**src/rtl/gpio_pkg.sv**
```systemverilog
// Shared constants for the parallel I/O port: default sizing and DIR bit encoding.
package gpio_pkg;

    localparam int GPIO_WIDTH     = 8;
    localparam int GPIO_DB_CYCLES = 4;

    localparam logic DIR_IN  = 1'b0;
    localparam logic DIR_OUT = 1'b1;

    function automatic logic is_input(input logic dir);
        return dir == DIR_IN;
    endfunction

endpackage

```
**src/rtl/gpio_in_bit.sv**
```systemverilog
// One port bit's input path: 2-flop synchronizer, optional debounce (GPIO_DEBOUNCE_EN), edge detect.
// stb lags the pad by 2 edges (plus DB_CYCLES with debounce); rise/fall are combinational from stb/prev.
module gpio_in_bit
    import gpio_pkg::*;
#(
    parameter int DB_CYCLES = GPIO_DB_CYCLES
) (
    input  logic CLK,
    input  logic RST,
    input  logic pin_i,
    input  logic dir_i,
    output logic stb_o,
    output logic rise_o,
    output logic fall_o
);

    logic sync1_q;
    logic sync2_q;
    logic prev_q;
    logic dir_q;
    logic stb;

    always_ff @(posedge CLK or negedge RST) begin
        if (!RST) begin
            sync1_q <= 1'b0;
            sync2_q <= 1'b0;
            prev_q  <= 1'b0;
            dir_q   <= 1'b0;
        end else begin
            sync1_q <= pin_i;
            sync2_q <= sync1_q;
            prev_q  <= stb;
            dir_q   <= dir_i;
        end
    end

`ifdef GPIO_DEBOUNCE_EN
    localparam int            CW       = $clog2(DB_CYCLES + 1);
    localparam logic [CW-1:0] CNT_LAST = CW'(DB_CYCLES - 1);

    logic [CW-1:0] cnt_q;
    logic [CW-1:0] cnt_d;
    logic          stb_q;
    logic          stb_d;

    // Any cycle where sync2 agrees with stb restarts the stability count.
    always_comb begin
        cnt_d = '0;
        stb_d = stb_q;
        if (sync2_q != stb_q) begin
            if (cnt_q == CNT_LAST) begin
                stb_d = sync2_q;
            end else begin
                cnt_d = cnt_q + 1'b1;
            end
        end
    end

    always_ff @(posedge CLK or negedge RST) begin
        if (!RST) begin
            cnt_q <= '0;
            stb_q <= 1'b0;
        end else begin
            cnt_q <= cnt_d;
            stb_q <= stb_d;
        end
    end

    assign stb = stb_q;
`else
    assign stb = sync2_q;

    // DB_CYCLES has no effect without debounce; an out-of-range value only elaborates this empty block.
    if (DB_CYCLES < 1) begin : g_db_cycles_out_of_range
    end
`endif

    // Edges only count when the bit was an input both now and last cycle.
    assign stb_o  = stb;
    assign rise_o = stb & ~prev_q & is_input(dir_i) & is_input(dir_q);
    assign fall_o = ~stb & prev_q & is_input(dir_i) & is_input(dir_q);

endmodule

```
**src/rtl/gpio_port_io.sv**
```systemverilog
// Pad-side parallel port: output drive, synchronized inputs, read register, edge interrupt flags.
// Output path combinational; RD_DATA 1 cycle after RD_EN; IFLAG 2 edges after pad (+DB_CYCLES with GPIO_DEBOUNCE_EN); no backpressure.
module gpio_port_io
    import gpio_pkg::*;
#(
    parameter int WIDTH     = GPIO_WIDTH,
    parameter int DB_CYCLES = GPIO_DB_CYCLES
) (
    input  logic             CLK,
    input  logic             RST,
    input  logic [WIDTH-1:0] DIR,
    input  logic [WIDTH-1:0] DOUT_REG,
    input  logic [WIDTH-1:0] PIN_IN,
    output logic [WIDTH-1:0] PIN_OUT,
    output logic [WIDTH-1:0] PIN_OE,
    input  logic             RD_EN,
    output logic [WIDTH-1:0] RD_DATA,
    input  logic [WIDTH-1:0] IE_RISE,
    input  logic [WIDTH-1:0] IE_FALL,
    input  logic             CLR_EN,
    input  logic [WIDTH-1:0] CLR_MASK,
    output logic [WIDTH-1:0] IFLAG,
    output logic             IRQ
);

    logic [WIDTH-1:0] stb;
    logic [WIDTH-1:0] rise;
    logic [WIDTH-1:0] fall;
    logic [WIDTH-1:0] iflag_q;
    logic [WIDTH-1:0] iflag_d;
    logic [WIDTH-1:0] rd_data_q;
    logic [WIDTH-1:0] rd_data_d;

    for (genvar i = 0; i < WIDTH; i++) begin : g_bit
        gpio_in_bit #(
            .DB_CYCLES(DB_CYCLES)
        ) u_in_bit (
            .CLK    (CLK),
            .RST    (RST),
            .pin_i  (PIN_IN[i]),
            .dir_i  (DIR[i]),
            .stb_o  (stb[i]),
            .rise_o (rise[i]),
            .fall_o (fall[i])
        );

        // Bits configured as inputs present 0 on the pad.
        assign PIN_OUT[i] = (DIR[i] == DIR_OUT) & DOUT_REG[i];
    end

    assign PIN_OE = DIR;

    // A new edge in the same cycle as a clear keeps the flag set.
    always_comb begin
        iflag_d = (iflag_q & ~({WIDTH{CLR_EN}} & CLR_MASK))
                | (rise & IE_RISE)
                | (fall & IE_FALL);
    end

    // Output bits read back the latch, not the pad.
    always_comb begin
        rd_data_d = rd_data_q;
        if (RD_EN) begin
            rd_data_d = (DOUT_REG & DIR) | (stb & ~DIR);
        end
    end

    always_ff @(posedge CLK or negedge RST) begin
        if (!RST) begin
            iflag_q   <= '0;
            rd_data_q <= '0;
        end else begin
            iflag_q   <= iflag_d;
            rd_data_q <= rd_data_d;
        end
    end

    assign IFLAG   = iflag_q;
    assign IRQ     = |iflag_q;
    assign RD_DATA = rd_data_q;

endmodule

```
**config.mk**
```make
export PLATFORM = ihp-sg13g2
export DESIGN_NAME = gpio_port_io
export DESIGN_NICKNAME = d
export VERILOG_FILES = /design/src/rtl/gpio_pkg.sv /design/src/rtl/gpio_in_bit.sv /design/src/rtl/gpio_port_io.sv
export SDC_FILE = /design/constraint.sdc
export NUM_CORES = 1
export LEC_CHECK = 0
export ABC_AREA = 1
export BUFFER_PORTS_ARGS = -buffer_cell sg13g2_buf_2
export CORE_MARGIN = 25
export CORE_UTILIZATION = 35
export CTS_BUF_LIST = sg13g2_buf_8
export DETAILED_ROUTE_END_ITERATION = 8
export GPL_ROUTABILITY_DRIVEN = 1
export GPL_TIMING_DRIVEN = 0
export HOLD_SLACK_MARGIN = 0.15
export MAX_ROUTING_LAYER = Metal4
export PLACE_DENSITY = 0.69
export SETUP_SLACK_MARGIN = 0.05
export SLEW_MARGIN = 25
export SYNTH_ARGS = -nofsm -noshare
export SYNTH_HDL_FRONTEND = slang
export SYNTH_SLANG_ARGS = --single-unit
```
**constraint.sdc**
```tcl
create_clock -name CLK -period 0.8 [get_ports CLK]
set_input_delay 0.04 -clock CLK [delete_from_list [all_inputs] [get_ports CLK]]
set_output_delay 0.04 -clock CLK [all_outputs]
set_load 0.005 [all_outputs]
```
==> impl_metrics.py, run 1 <==
metrics = {
    "sta": {
        "tightestPinTransition_ns": 0.236,
        "setup_slack_ns": 0.0687,
        "timing.fmax_mhz": 1370,
        "max-slew-margin-rel_pct": 90.6,
        "skew_ns": 0.00131,
        "setup_violations": 0,
        "hold_violations": 0,
        "finalCritPeriodShare_pct": 91.4,
        "rsz0062_at_grt": "true",
        "drv_fanout": 0,
        "fin_setup_tns_ns": 0,
        "final-max-slew-violation-count": 0,
        "layout_min_cycle_time_ns": 0.731,
    },
    "die": {
        "die_w_um": 150,
        "core_area_mm2": 0.00981,
        "initial_utilization_pct": 35.9,
        "die_area_mm2": 0.0226,
        "tap-cell-count": 0,
        "die_h_um": 150,
        "io_pins": 85,
        "rows": 26,
    },
    "worst_setup_path": {
        "r2r_slack_ns": 0.17,
        "rr_worst_depth": 4,
        "path_max_fanout": 3,
        "criticalPathCategory": "input port to output port",
        "required_ns": 0.76,
        "worstPathCellList": "buf_2 > dlygate4sd3_1 > nand2_1 > inv_1 > buf_2",
        "critPathMostFrequentCell": "buf_2",
        "critical_path_buf_inv_count": 4,
        "cp.arrival_ns": 0.69,
        "critPathSlowestCell": "dlygate4sd3_1",
        "cp-start-kind": "input port",
        "r2r-end": "IFLAG[7]$_DFF_PN0_",
        "critPathCaptureType": "output port",
        "r2r-start": "g_bit[7].u_in_bit.stb_o$_DFF_PN0_",
        "slowest_delay_ns": 0.39,
        "crit_family": "buffers and inverters",
    },
    "detailed_routing": {
        "wl_per_cell_um": 24.0,
        "drcViolationCount": 0,
        "vias_per_cell": 4.70,
        "final_antenna_net_count": 0,
        "drt_wl_total_um": 8290,
        "dr.first_iter.drc_count": 69,
        "num_vias": 1625,
        "firstDrtPassIters": 4,
    },
    "global_routing": {
        "grt_max_degree": 9,
        "grt_pass1_vias": 1752,
        "groute.usage.overall_pct": 7.13,
        "overflow": 0,
        "antenna_found_initial": 0,
        "grt_pass1_wl_um": 12300,
    },
    "hold_path": {
        "hold_start": "DOUT_REG[7]",
        "holdPathEnd": "RD_DATA[7]$_DFFE_PN0P_",
        "hold_class": "input port to register",
        "whs_path_depth": 5,
    },
    "finish": {
        "nFillCells": 516,
        "regArea_mm2": 0.00235,
        "multiInputGateArea_um2": 748,
        "nets": 400,
        "antennaDiodeCount": 0,
        "drive_gt1_share_pct": 31.5,
        "area_delta_synth_final_pct": 53.0,
    },
    "power": {
        "p_int_mw": 4.54,
        "cellPowerDensity_mw_per_mm2": 999,
        "swShare_pct": 15.8,
        "total_leakage_power_nw": 325,
        "clkPwrFrac_pct": 25.7,
        "ir_drop_v": 0.0160,
        "p_sw_mw": 0.850,
        "p_seq_share_pct": 63.7,
        "p_comb_share_pct": 10.6,
    },
    "synthesis": {
        "synth_commonest_cells": "48 x dfrbpq_1, 40 x inv_1, 33 x nand2_1",
        "synth_compound_area_share_pct": 6.38,
        "ys_warn_count": 1,
        "synth.most_common_cell": "dfrbpq_1",
        "synth_area_mm2": 0.00353,
        "yosysSeqAreaShare_pct": 66.7,
        "synth_area_leader_cell": "dfrbpq_1",
        "synth_top_area_share_pct": 66.7,
        "ys_types": 14,
        "synthFlopType": "dfrbpq_1",
        "synth_cells": 198,
        "post_synth.cell_area_avg_um2": 17.8,
        "synthMuxAreaShare_pct": 0,
        "synth_comb_area_leader": "simple AND/OR/NAND/NOR gates",
        "synth_seq_cells": 48,
        "synth-simple-area-share_pct": 14.4,
        "synth_xor_area_share_pct": 0,
        "yosys-top-cells-area": "dfrbpq_1 67%, nand2_1 6.8%, inv_1 6.2%",
        "syn_nets": 250,
    },
    "place": {
        "dp_hpwl_um": 6160,
        "gp_congestion": 0.644,
        "dpl_worst_slack_ns": -0.0438,
        "portBuffers": 83,
    },
    "run_status": {
        "status": "completed",
    },
    "run": {
        "maxCapViolCount": 0,
    },
    "clocking": {
        "postCtsSetupRepairBufs": 0,
        "cts_root_buf": "buf_8",
        "clock-sinks": 48,
        "h-tree-depth": 3,
        "clk_pin_slew_ns": 0.03,
        "tritoncts": "built",
        "cts_max_path_buffers": 2,
        "numCtsBuffers": 9,
        "clk_latency_ns": 0.17,
    },
}
-- area by class of cell --
cell class	instances	share of cell area, %
buffer	9	1.51
clock buffer	9	3.94
inverter	54	6.66
multi-input combinational	87	13.9
sequential	48	43.6
timing repair buffer	139	30.4
-- sequential cells by signal, summed over array words and instances (netlist names) --
signal	count
RD_DATA	8
g_bit.u_in_bit.sync1_q	8
g_bit.u_in_bit.prev_q	8
IFLAG	8
g_bit.u_in_bit.dir_q	8
g_bit.u_in_bit.stb_o	8
-- worst register-to-register path: cells and delay by family (launching register included) --
family | cells | stage delay [ns]
flip-flops | 1 | 0.21
AND/OR/NAND/NOR | 4 | 0.30
-- cell usage in the layout (no fill, tap or decap), drive strengths merged --
cell	instances
inv	54
dfrbpq	48
dlygate4sd3	41
a22oi	4
nor2	4
dlygate4sd2	5
nand2	33
nand3	24
a21oi	12
buf	111
nor4	2
o21ai	8
-- logic make-up after synthesis --
| logic type | Yosys count |
|---|---|
| AOI/OAI and AO/OA | 24 |
| buffers and inverters | 63 |
| DFF | 48 |
| and+or+nand+nor | 63 |
-- power by group through the flow --
stage,clock network (mW),logic [mW],registers [mW]
5_1_grt,1.52,0.634,3.44
3_3_place_gp,0,0.399,3.45
3_5_place_dp,0,0.420,3.45
6_report,1.39,0.570,3.43
2_1_floorplan,0,0.140,3.44
4_1_cts,1.43,0.556,3.43
-- through the flow --
step	area (µm²)	std cells	util, %	hold WS, ns	total power [mW]
global placement	4280	281	43.6	0.131	3.85
detailed placement	4350	291	44.3	0.131	3.87
global route	5390	346	55.0	0.173	5.60
floorplan	3530	198	-	0.0722	3.58
finish	5390	346	55.0	0.155	5.39
CTS	5290	344	53.9	-0.0191	5.41
-- metal layers --
layer | vias up | wire length, µm | track usage [%] | share of wire (%)
Metal4 | 0 | 163 | 0.496 | 2.0
Metal2 | 672 | 4830 | 12.9 | 58
Metal5 | - | 0 | - | 0
Metal1 | 941 | - | - | -
Metal3 | 12 | 3300 | 7.82 | 40
-- worst max path at each step --
| stage | cells after the start | start | to | slack [ns] |
|---|---|---|---|---|
| 6_report | 5 | DIR[5] | PIN_OUT[5] | 0.07 |
| 3_3_place_gp | 1 | RST | g_bit[1].u_in_bit.prev_q$_DFF_PN0_ | -0.07 |
| 4_1_cts | 3 | IFLAG[2]$_DFF_PN0_ | IRQ | 0.06 |
| 3_5_place_dp | 4 | RST | g_bit[7].u_in_bit.sync1_q$_DFF_PN0_ | -0.04 |
| 5_1_grt | 3 | IFLAG[6]$_DFF_PN0_ | IRQ | 0.02 |
| 2_1_floorplan | 4 | g_bit[0].u_in_bit.stb_o$_DFF_PN0_ | IFLAG[0]$_DFF_PN0_ | 0.28 |
-- timing repair --
action	CTS	global route
hold buffers	44	2
gates resized for setup	1	11
endpoints found under the hold margin	31	2
pin swaps	0	7
setup endpoints to repair	1	9
Power figures use the tool's default switching activity.
==> inputs of run 2 (changes only) <==
--- a/config.mk
+++ b/config.mk
@@ -7,7 +7,6 @@
 export LEC_CHECK = 0
 export ABC_AREA = 1
 export BUFFER_PORTS_ARGS = -buffer_cell sg13g2_buf_2
-export CORE_MARGIN = 25
 export CORE_UTILIZATION = 35
 export CTS_BUF_LIST = sg13g2_buf_8
 export DETAILED_ROUTE_END_ITERATION = 8
==> impl_metrics.py, run 2 (synthesis results as in run 1) <==
metrics = {
    "hold_path": {
        "hold_class": "input port to register",
    },
    "clocking": {
        "clk_latency_ns": 0.17,
        "clk_pin_slew_ns": 0.03,
        "tritoncts": "built",
        "clock-sinks": 48,
        "numCtsBuffers": 9,
        "h-tree-depth": 3,
        "cts_max_path_buffers": 2,
        "cts_root_buf": "buf_8",
    },
    "die": {
        "die_area_mm2": 0.0183,
        "die_h_um": 135,
        "tap-cell-count": 0,
        "rows": 26,
        "die_w_um": 135,
        "io_pins": 85,
        "core_area_mm2": 0.00981,
        "initial_utilization_pct": 35.9,
    },
    "place": {
        "dp.cells": 291,
        "dp_hpwl_um": 5670,
        "portBuffers": 83,
        "gp_congestion": 0.626,
    },
    "detailed_routing": {
        "vias_per_cell": 4.78,
        "num_vias": 1664,
        "firstDrtPassIters": 4,
        "wl_per_cell_um": 22.8,
        "drcViolationCount": 0,
        "final_antenna_net_count": 0,
        "dr.first_iter.drc_count": 102,
        "drt_wl_total_um": 7940,
    },
    "sta": {
        "rsz0062_at_grt": "true",
        "max-slew-margin-rel_pct": 90.5,
        "layout_min_cycle_time_ns": 0.712,
        "final-max-slew-violation-count": 0,
        "setup_violations": 0,
        "hold_violations": 0,
        "skew_ns": 0.00335,
        "drv_fanout": 0,
        "finalCritPeriodShare_pct": 89.0,
        "hold_slack_ns": 0.145,
        "timing.fmax_mhz": 1400,
        "tightestPinTransition_ns": 0.238,
    },
    "global_routing": {
        "grt_pass1_wl_um": 11900,
        "grt_max_degree": 9,
        "overflow": 0,
        "antenna_found_initial": 0,
        "groute.usage.overall_pct": 8.44,
        "grt_pass1_vias": 1784,
    },
    "run_status": {
        "status": "completed",
    },
    "power": {
        "fin_total_pwr_mw": 5.41,
        "cellPowerDensity_mw_per_mm2": 988,
        "ir_drop_v": 0.0111,
        "total_leakage_power_nw": 320,
    },
    "finish": {
        "stdcell_count": 348,
        "final_common_cell": "buf_2",
        "layout_common_cells": "75 x buf_2, 45 x dfrbpq_1, 40 x inv_1, 40 x dlygate4sd3_1, 33 x nand2_1",
        "antennaDiodeCount": 0,
        "drive_gt1_share_pct": 32.2,
        "nets": 402,
        "area_delta_synth_final_pct": 55.3,
        "nFillCells": 518,
    },
    "worst_setup_path": {
        "criticalPathCategory": "register to output port",
        "slowest_delay_ns": 0.19,
        "critPathSlowestCell": "dfrbpq_1",
        "path_max_fanout": 3,
        "cp-start-kind": "register",
        "required_ns": 0.76,
        "cp.arrival_ns": 0.67,
        "r2r_slack_ns": 0.19,
        "worstPathCellList": "nor4_2 > nand2_1 > buf_2",
        "critPathCaptureType": "output port",
    },
    "run": {
        "maxCapViolCount": 0,
    },
}
==> run 2: metrics by stage <==
stage,area [µm²],setup slack (ns),TNS [ns],utilization (%)
after CTS,5370,0.0608,0,54.7
after global placement,4280,-0.0790,-3.01,43.6
after detailed placement,4350,-0.0356,-0.283,44.3
final,5480,0.0878,0,55.8
after floorplan,3530,0.279,0,-
after global routing,5480,0.0425,0,55.8
==> run 2: path summary, 6_finish.rpt <==
| kind | start | endpoint | cells past startpoint |
|---|---|---|---|
| worst max-delay path | IFLAG[3]$_DFF_PN0_ | IRQ | 3 |
| worst min-delay path | IE_RISE[7] | IFLAG[7]$_DFF_PN0_ | 5 |
| worst max register to register | g_bit[2].u_in_bit.stb_o$_DFF_PN0_ | IFLAG[2]$_DFF_PN0_ | 4 |
| worst min register to register | g_bit[5].u_in_bit.sync1_q$_DFF_PN0_ | g_bit[5].u_in_bit.stb_o$_DFF_PN0_ | 0 |
| max in group asynchronous | RST | g_bit[7].u_in_bit.prev_q$_DFF_PN0_ | 4 |
| min in group asynchronous | RST | g_bit[3].u_in_bit.sync1_q$_DFF_PN0_ | 3 |
==> run 2: where the power goes <==
group	switching [mW]	internal [mW]	total [mW]
Sequential	0.0671	3.37	3.44
Clock	0.556	0.826	1.38
Combinational	0.229	0.357	0.586
Total	0.852	4.56	5.41
==> run 2: routing by layer <==
| layer | track usage [%] | wire (µm) | part of all wire (%) | vias up |
|---|---|---|---|---|
| Metal1 | - | - | - | 943 |
| Metal2 | 17.5 | 5020 | 63 | 703 |
| Metal3 | 7.97 | 2850 | 36 | 18 |
| Metal4 | 0 | 72 | 0.91 | 0 |
| Metal5 | - | 0 | 0 | - |
==> run 2: timing repair <==
action / 4_1_cts / 5_1_grt
setup buffers: 0 / 0
endpoints found under the setup margin: 1 / 13
cloned: 0 / 0
endpoints found under the hold margin: 32 / 0
resized for setup: 2 / 19
pin swaps: 0 / 10
hold buffers: 48 / 0
==> run 2: worst max-delay path: cells and delay by family, from the launching register on <==
kind / cells / cell delay, ns
flops: 1 / 0.19
simple gates: 2 / 0.22
buf+inv: 1 / 0.08
==> run 2: final cells by class <==
type	count	area [µm²]	area share [%]
Inverter	54	359	6.56
Sequential cell	48	2360	43.0
Timing Repair Buffer	141	1710	31.2
Clock buffer	9	212	3.88
Multi-Input combinational cell	87	755	13.8
Buffer	9	81.6	1.49
==> inputs of run 3 (changes only) <==
--- a/config.mk
+++ b/config.mk
@@ -14,9 +14,10 @@
 export GPL_TIMING_DRIVEN = 0
 export HOLD_SLACK_MARGIN = 0.15
 export MAX_ROUTING_LAYER = Metal4
-export PLACE_DENSITY = 0.69
+export PLACE_DENSITY = 0.67
 export SETUP_SLACK_MARGIN = 0.05
 export SLEW_MARGIN = 25
 export SYNTH_ARGS = -nofsm -noshare
 export SYNTH_HDL_FRONTEND = slang
+export SYNTH_HIERARCHICAL = 1
 export SYNTH_SLANG_ARGS = --single-unit
==> impl_metrics.py, run 3 <==
metrics = {
    "clocking": {
        "clock-sinks": 48,
        "h-tree-depth": 3,
        "cts_max_path_buffers": 2,
        "postCtsSetupRepairBufs": 0,
        "numCtsBuffers": 9,
        "tritoncts": "built",
        "clk_latency_ns": 0.17,
        "clk_pin_slew_ns": 0.03,
        "cts_root_buf": "buf_8",
    },
    "detailed_routing": {
        "wl_per_cell_um": 20.7,
        "num_vias": 1835,
        "dr.first_iter.drc_count": 58,
        "vias_per_cell": 4.53,
        "firstDrtPassIters": 4,
        "drt_wl_total_um": 8390,
        "final_antenna_net_count": 0,
        "drcViolationCount": 0,
    },
    "synthesis": {
        "yosys-top-cells-area": "dfrbpq_1 54%, nand2_2 10%, nand2_1 7.6%",
        "synthFlopType": "dfrbpq_1",
        "synth_commonest_cells": "48 x dfrbpq_1, 45 x nand2_1, 40 x nand2_2",
        "synth_cells": 257,
        "ys_types": 15,
        "synth_top_area_share_pct": 54.4,
        "synth.most_common_cell": "dfrbpq_1",
        "synth_area_mm2": 0.00433,
        "synth_area_leader_cell": "dfrbpq_1",
        "post_synth.cell_area_avg_um2": 16.8,
        "ys_warn_count": 11,
        "syn_nets": 309,
        "yosysSeqAreaShare_pct": 54.4,
        "synth_seq_cells": 48,
    },
    "place": {
        "portBuffers": 83,
        "gp_congestion": 0.645,
        "dp.cells": 350,
        "dp_hpwl_um": 6340,
        "placed_area_mm2": 0.00515,
    },
    "finish": {
        "final_area_mm2": 0.00614,
        "area_delta_synth_final_pct": 42.0,
        "layout_common_cells": "86 x buf_2, 47 x dfrbpq_1, 46 x dlygate4sd3_1",
        "drive_gt1_share_pct": 53.8,
        "nets": 459,
        "antennaDiodeCount": 0,
        "stdcell_count": 405,
        "final_common_cell": "buf_2",
    },
    "power": {
        "total_leakage_power_nw": 425,
        "cellPowerDensity_mw_per_mm2": 903,
        "ir_drop_v": 0.0292,
    },
    "sta": {
        "final-max-slew-violation-count": 0,
        "layout_min_cycle_time_ns": 0.695,
        "hold_violations": 0,
        "setup_violations": 0,
        "skew_ns": 0.00164,
        "finalCritPeriodShare_pct": 86.9,
        "max-slew-margin-rel_pct": 81.6,
        "tightestPinTransition_ns": 0.461,
        "rsz0062_at_grt": "true",
        "timing.fmax_mhz": 1440,
        "drv_fanout": 0,
        "fin_setup_tns_ns": 0,
    },
    "die": {
        "die_h_um": 146,
        "die_w_um": 146,
        "rows": 29,
        "core_area_mm2": 0.0122,
        "initial_utilization_pct": 35.6,
        "tap-cell-count": 0,
        "io_pins": 85,
        "die_area_mm2": 0.0214,
    },
    "worst_setup_path": {
        "cp.arrival_ns": 0.66,
        "critPathCaptureType": "output port",
        "path_max_fanout": 2,
        "required_ns": 0.76,
        "criticalPathCategory": "input port to output port",
        "cp-start-kind": "input port",
    },
    "global_routing": {
        "overflow": 0,
        "antenna_found_initial": 0,
        "grt_max_degree": 9,
        "grt_pass1_wl_um": 13300,
        "groute.usage.overall_pct": 7.90,
        "grt_pass1_vias": 2064,
    },
    "hold_path": {
        "hold_class": "input port to register",
    },
    "run": {
        "maxCapViolCount": 0,
    },
    "run_status": {
        "status": "completed",
    },
}
==> run 3: final cells by class <==
class	instances	area [µm²]
Buffer	9	103
Clock buffer	9	212
Fill cell	702	6010
Inverter	57	463
Multi-Input combinational cell	143	1430
Sequential cell	48	2350
Timing Repair Buffer	139	1580
==> run 3: repair_timing <==
action | 4_1_cts | 5_1_grt
resized for setup | 4 | 8
endpoints found under the hold margin | 32 | 0
pin swaps | 0 | 2
hold buffers | 46 | 0
setup endpoints to repair | 9 | 10
==> run 3: per-layer routing <==
layer	vias up	GRT usage, %	routed length, µm
Metal2	765	14.2	4700
Metal1	1064	-	-
Metal3	6	9.13	3680
Metal5	-	-	0
Metal4	0	0	16
==> run 3: cell families (layout without fill, tap and decap cells) <==
| logic type | count (synthesis) | count (layout) | synth area share [%] |
|---|---|---|---|
| AND/OR/NAND/NOR | 135 | 135 | 31.0 |
| buffers and inverters | 66 | 214 | 12.9 |
| flip-flops | 48 | 48 | 54.4 |
| AO/OA/AOI/OAI | 8 | 8 | 1.68 |
==> run 3: power breakdown <==
group          switching (mW)  total [mW]  internal [mW]
sequential             0.0642        3.43           3.37
combinational           0.289       0.727          0.438
clock                   0.561        1.39          0.826
==> run 3: per-stage QoR <==
stage | worst slack, ns | util [%] | power (mW) | hold WS [ns]
2_1_floorplan | 0.226 | - | 3.74 | 0.0722
3_3_place_gp | -0.0892 | 41.8 | 4.02 | 0.131
3_5_place_dp | -0.255 | 42.4 | 4.04 | 0.131
4_1_cts | 0.0653 | 50.4 | 5.59 | 0.151
5_1_grt | 0.0421 | 50.5 | 5.77 | 0.163
6_report | 0.105 | 50.5 | 5.55 | 0.139
==> run 3: path summary, 6_finish.rpt <==
check | slack, ns | startpoint | endpoint | cells past startpoint
min | 0.14 | IE_FALL[5] | IFLAG[5]$_DFF_PN0_ | 4
max | 0.10 | DOUT_REG[0] | PIN_OUT[0] | 5
min reg2reg | 0.19 | g_bit[3].u_in_bit/sync1_q$_DFF_PN0_ | g_bit[3].u_in_bit/stb_o$_DFF_PN0_ | 0
max reg2reg | 0.14 | g_bit[1].u_in_bit/stb_o$_DFF_PN0_ | IFLAG[1]$_DFF_PN0_ | 6
min in group asynchronous | 0.29 | RST | g_bit[3].u_in_bit/sync1_q$_DFF_PN0_ | 3
max in group asynchronous | 0.16 | RST | g_bit[2].u_in_bit/sync1_q$_DFF_PN0_ | 4
==> run 3: worst max-delay path, stage by stage <==
cell and delay (ns):
dlygate4sd3_1 0.34, buf_2 0.07, nand2_1 0.08, inv_1 0.05
buf_2 0.08
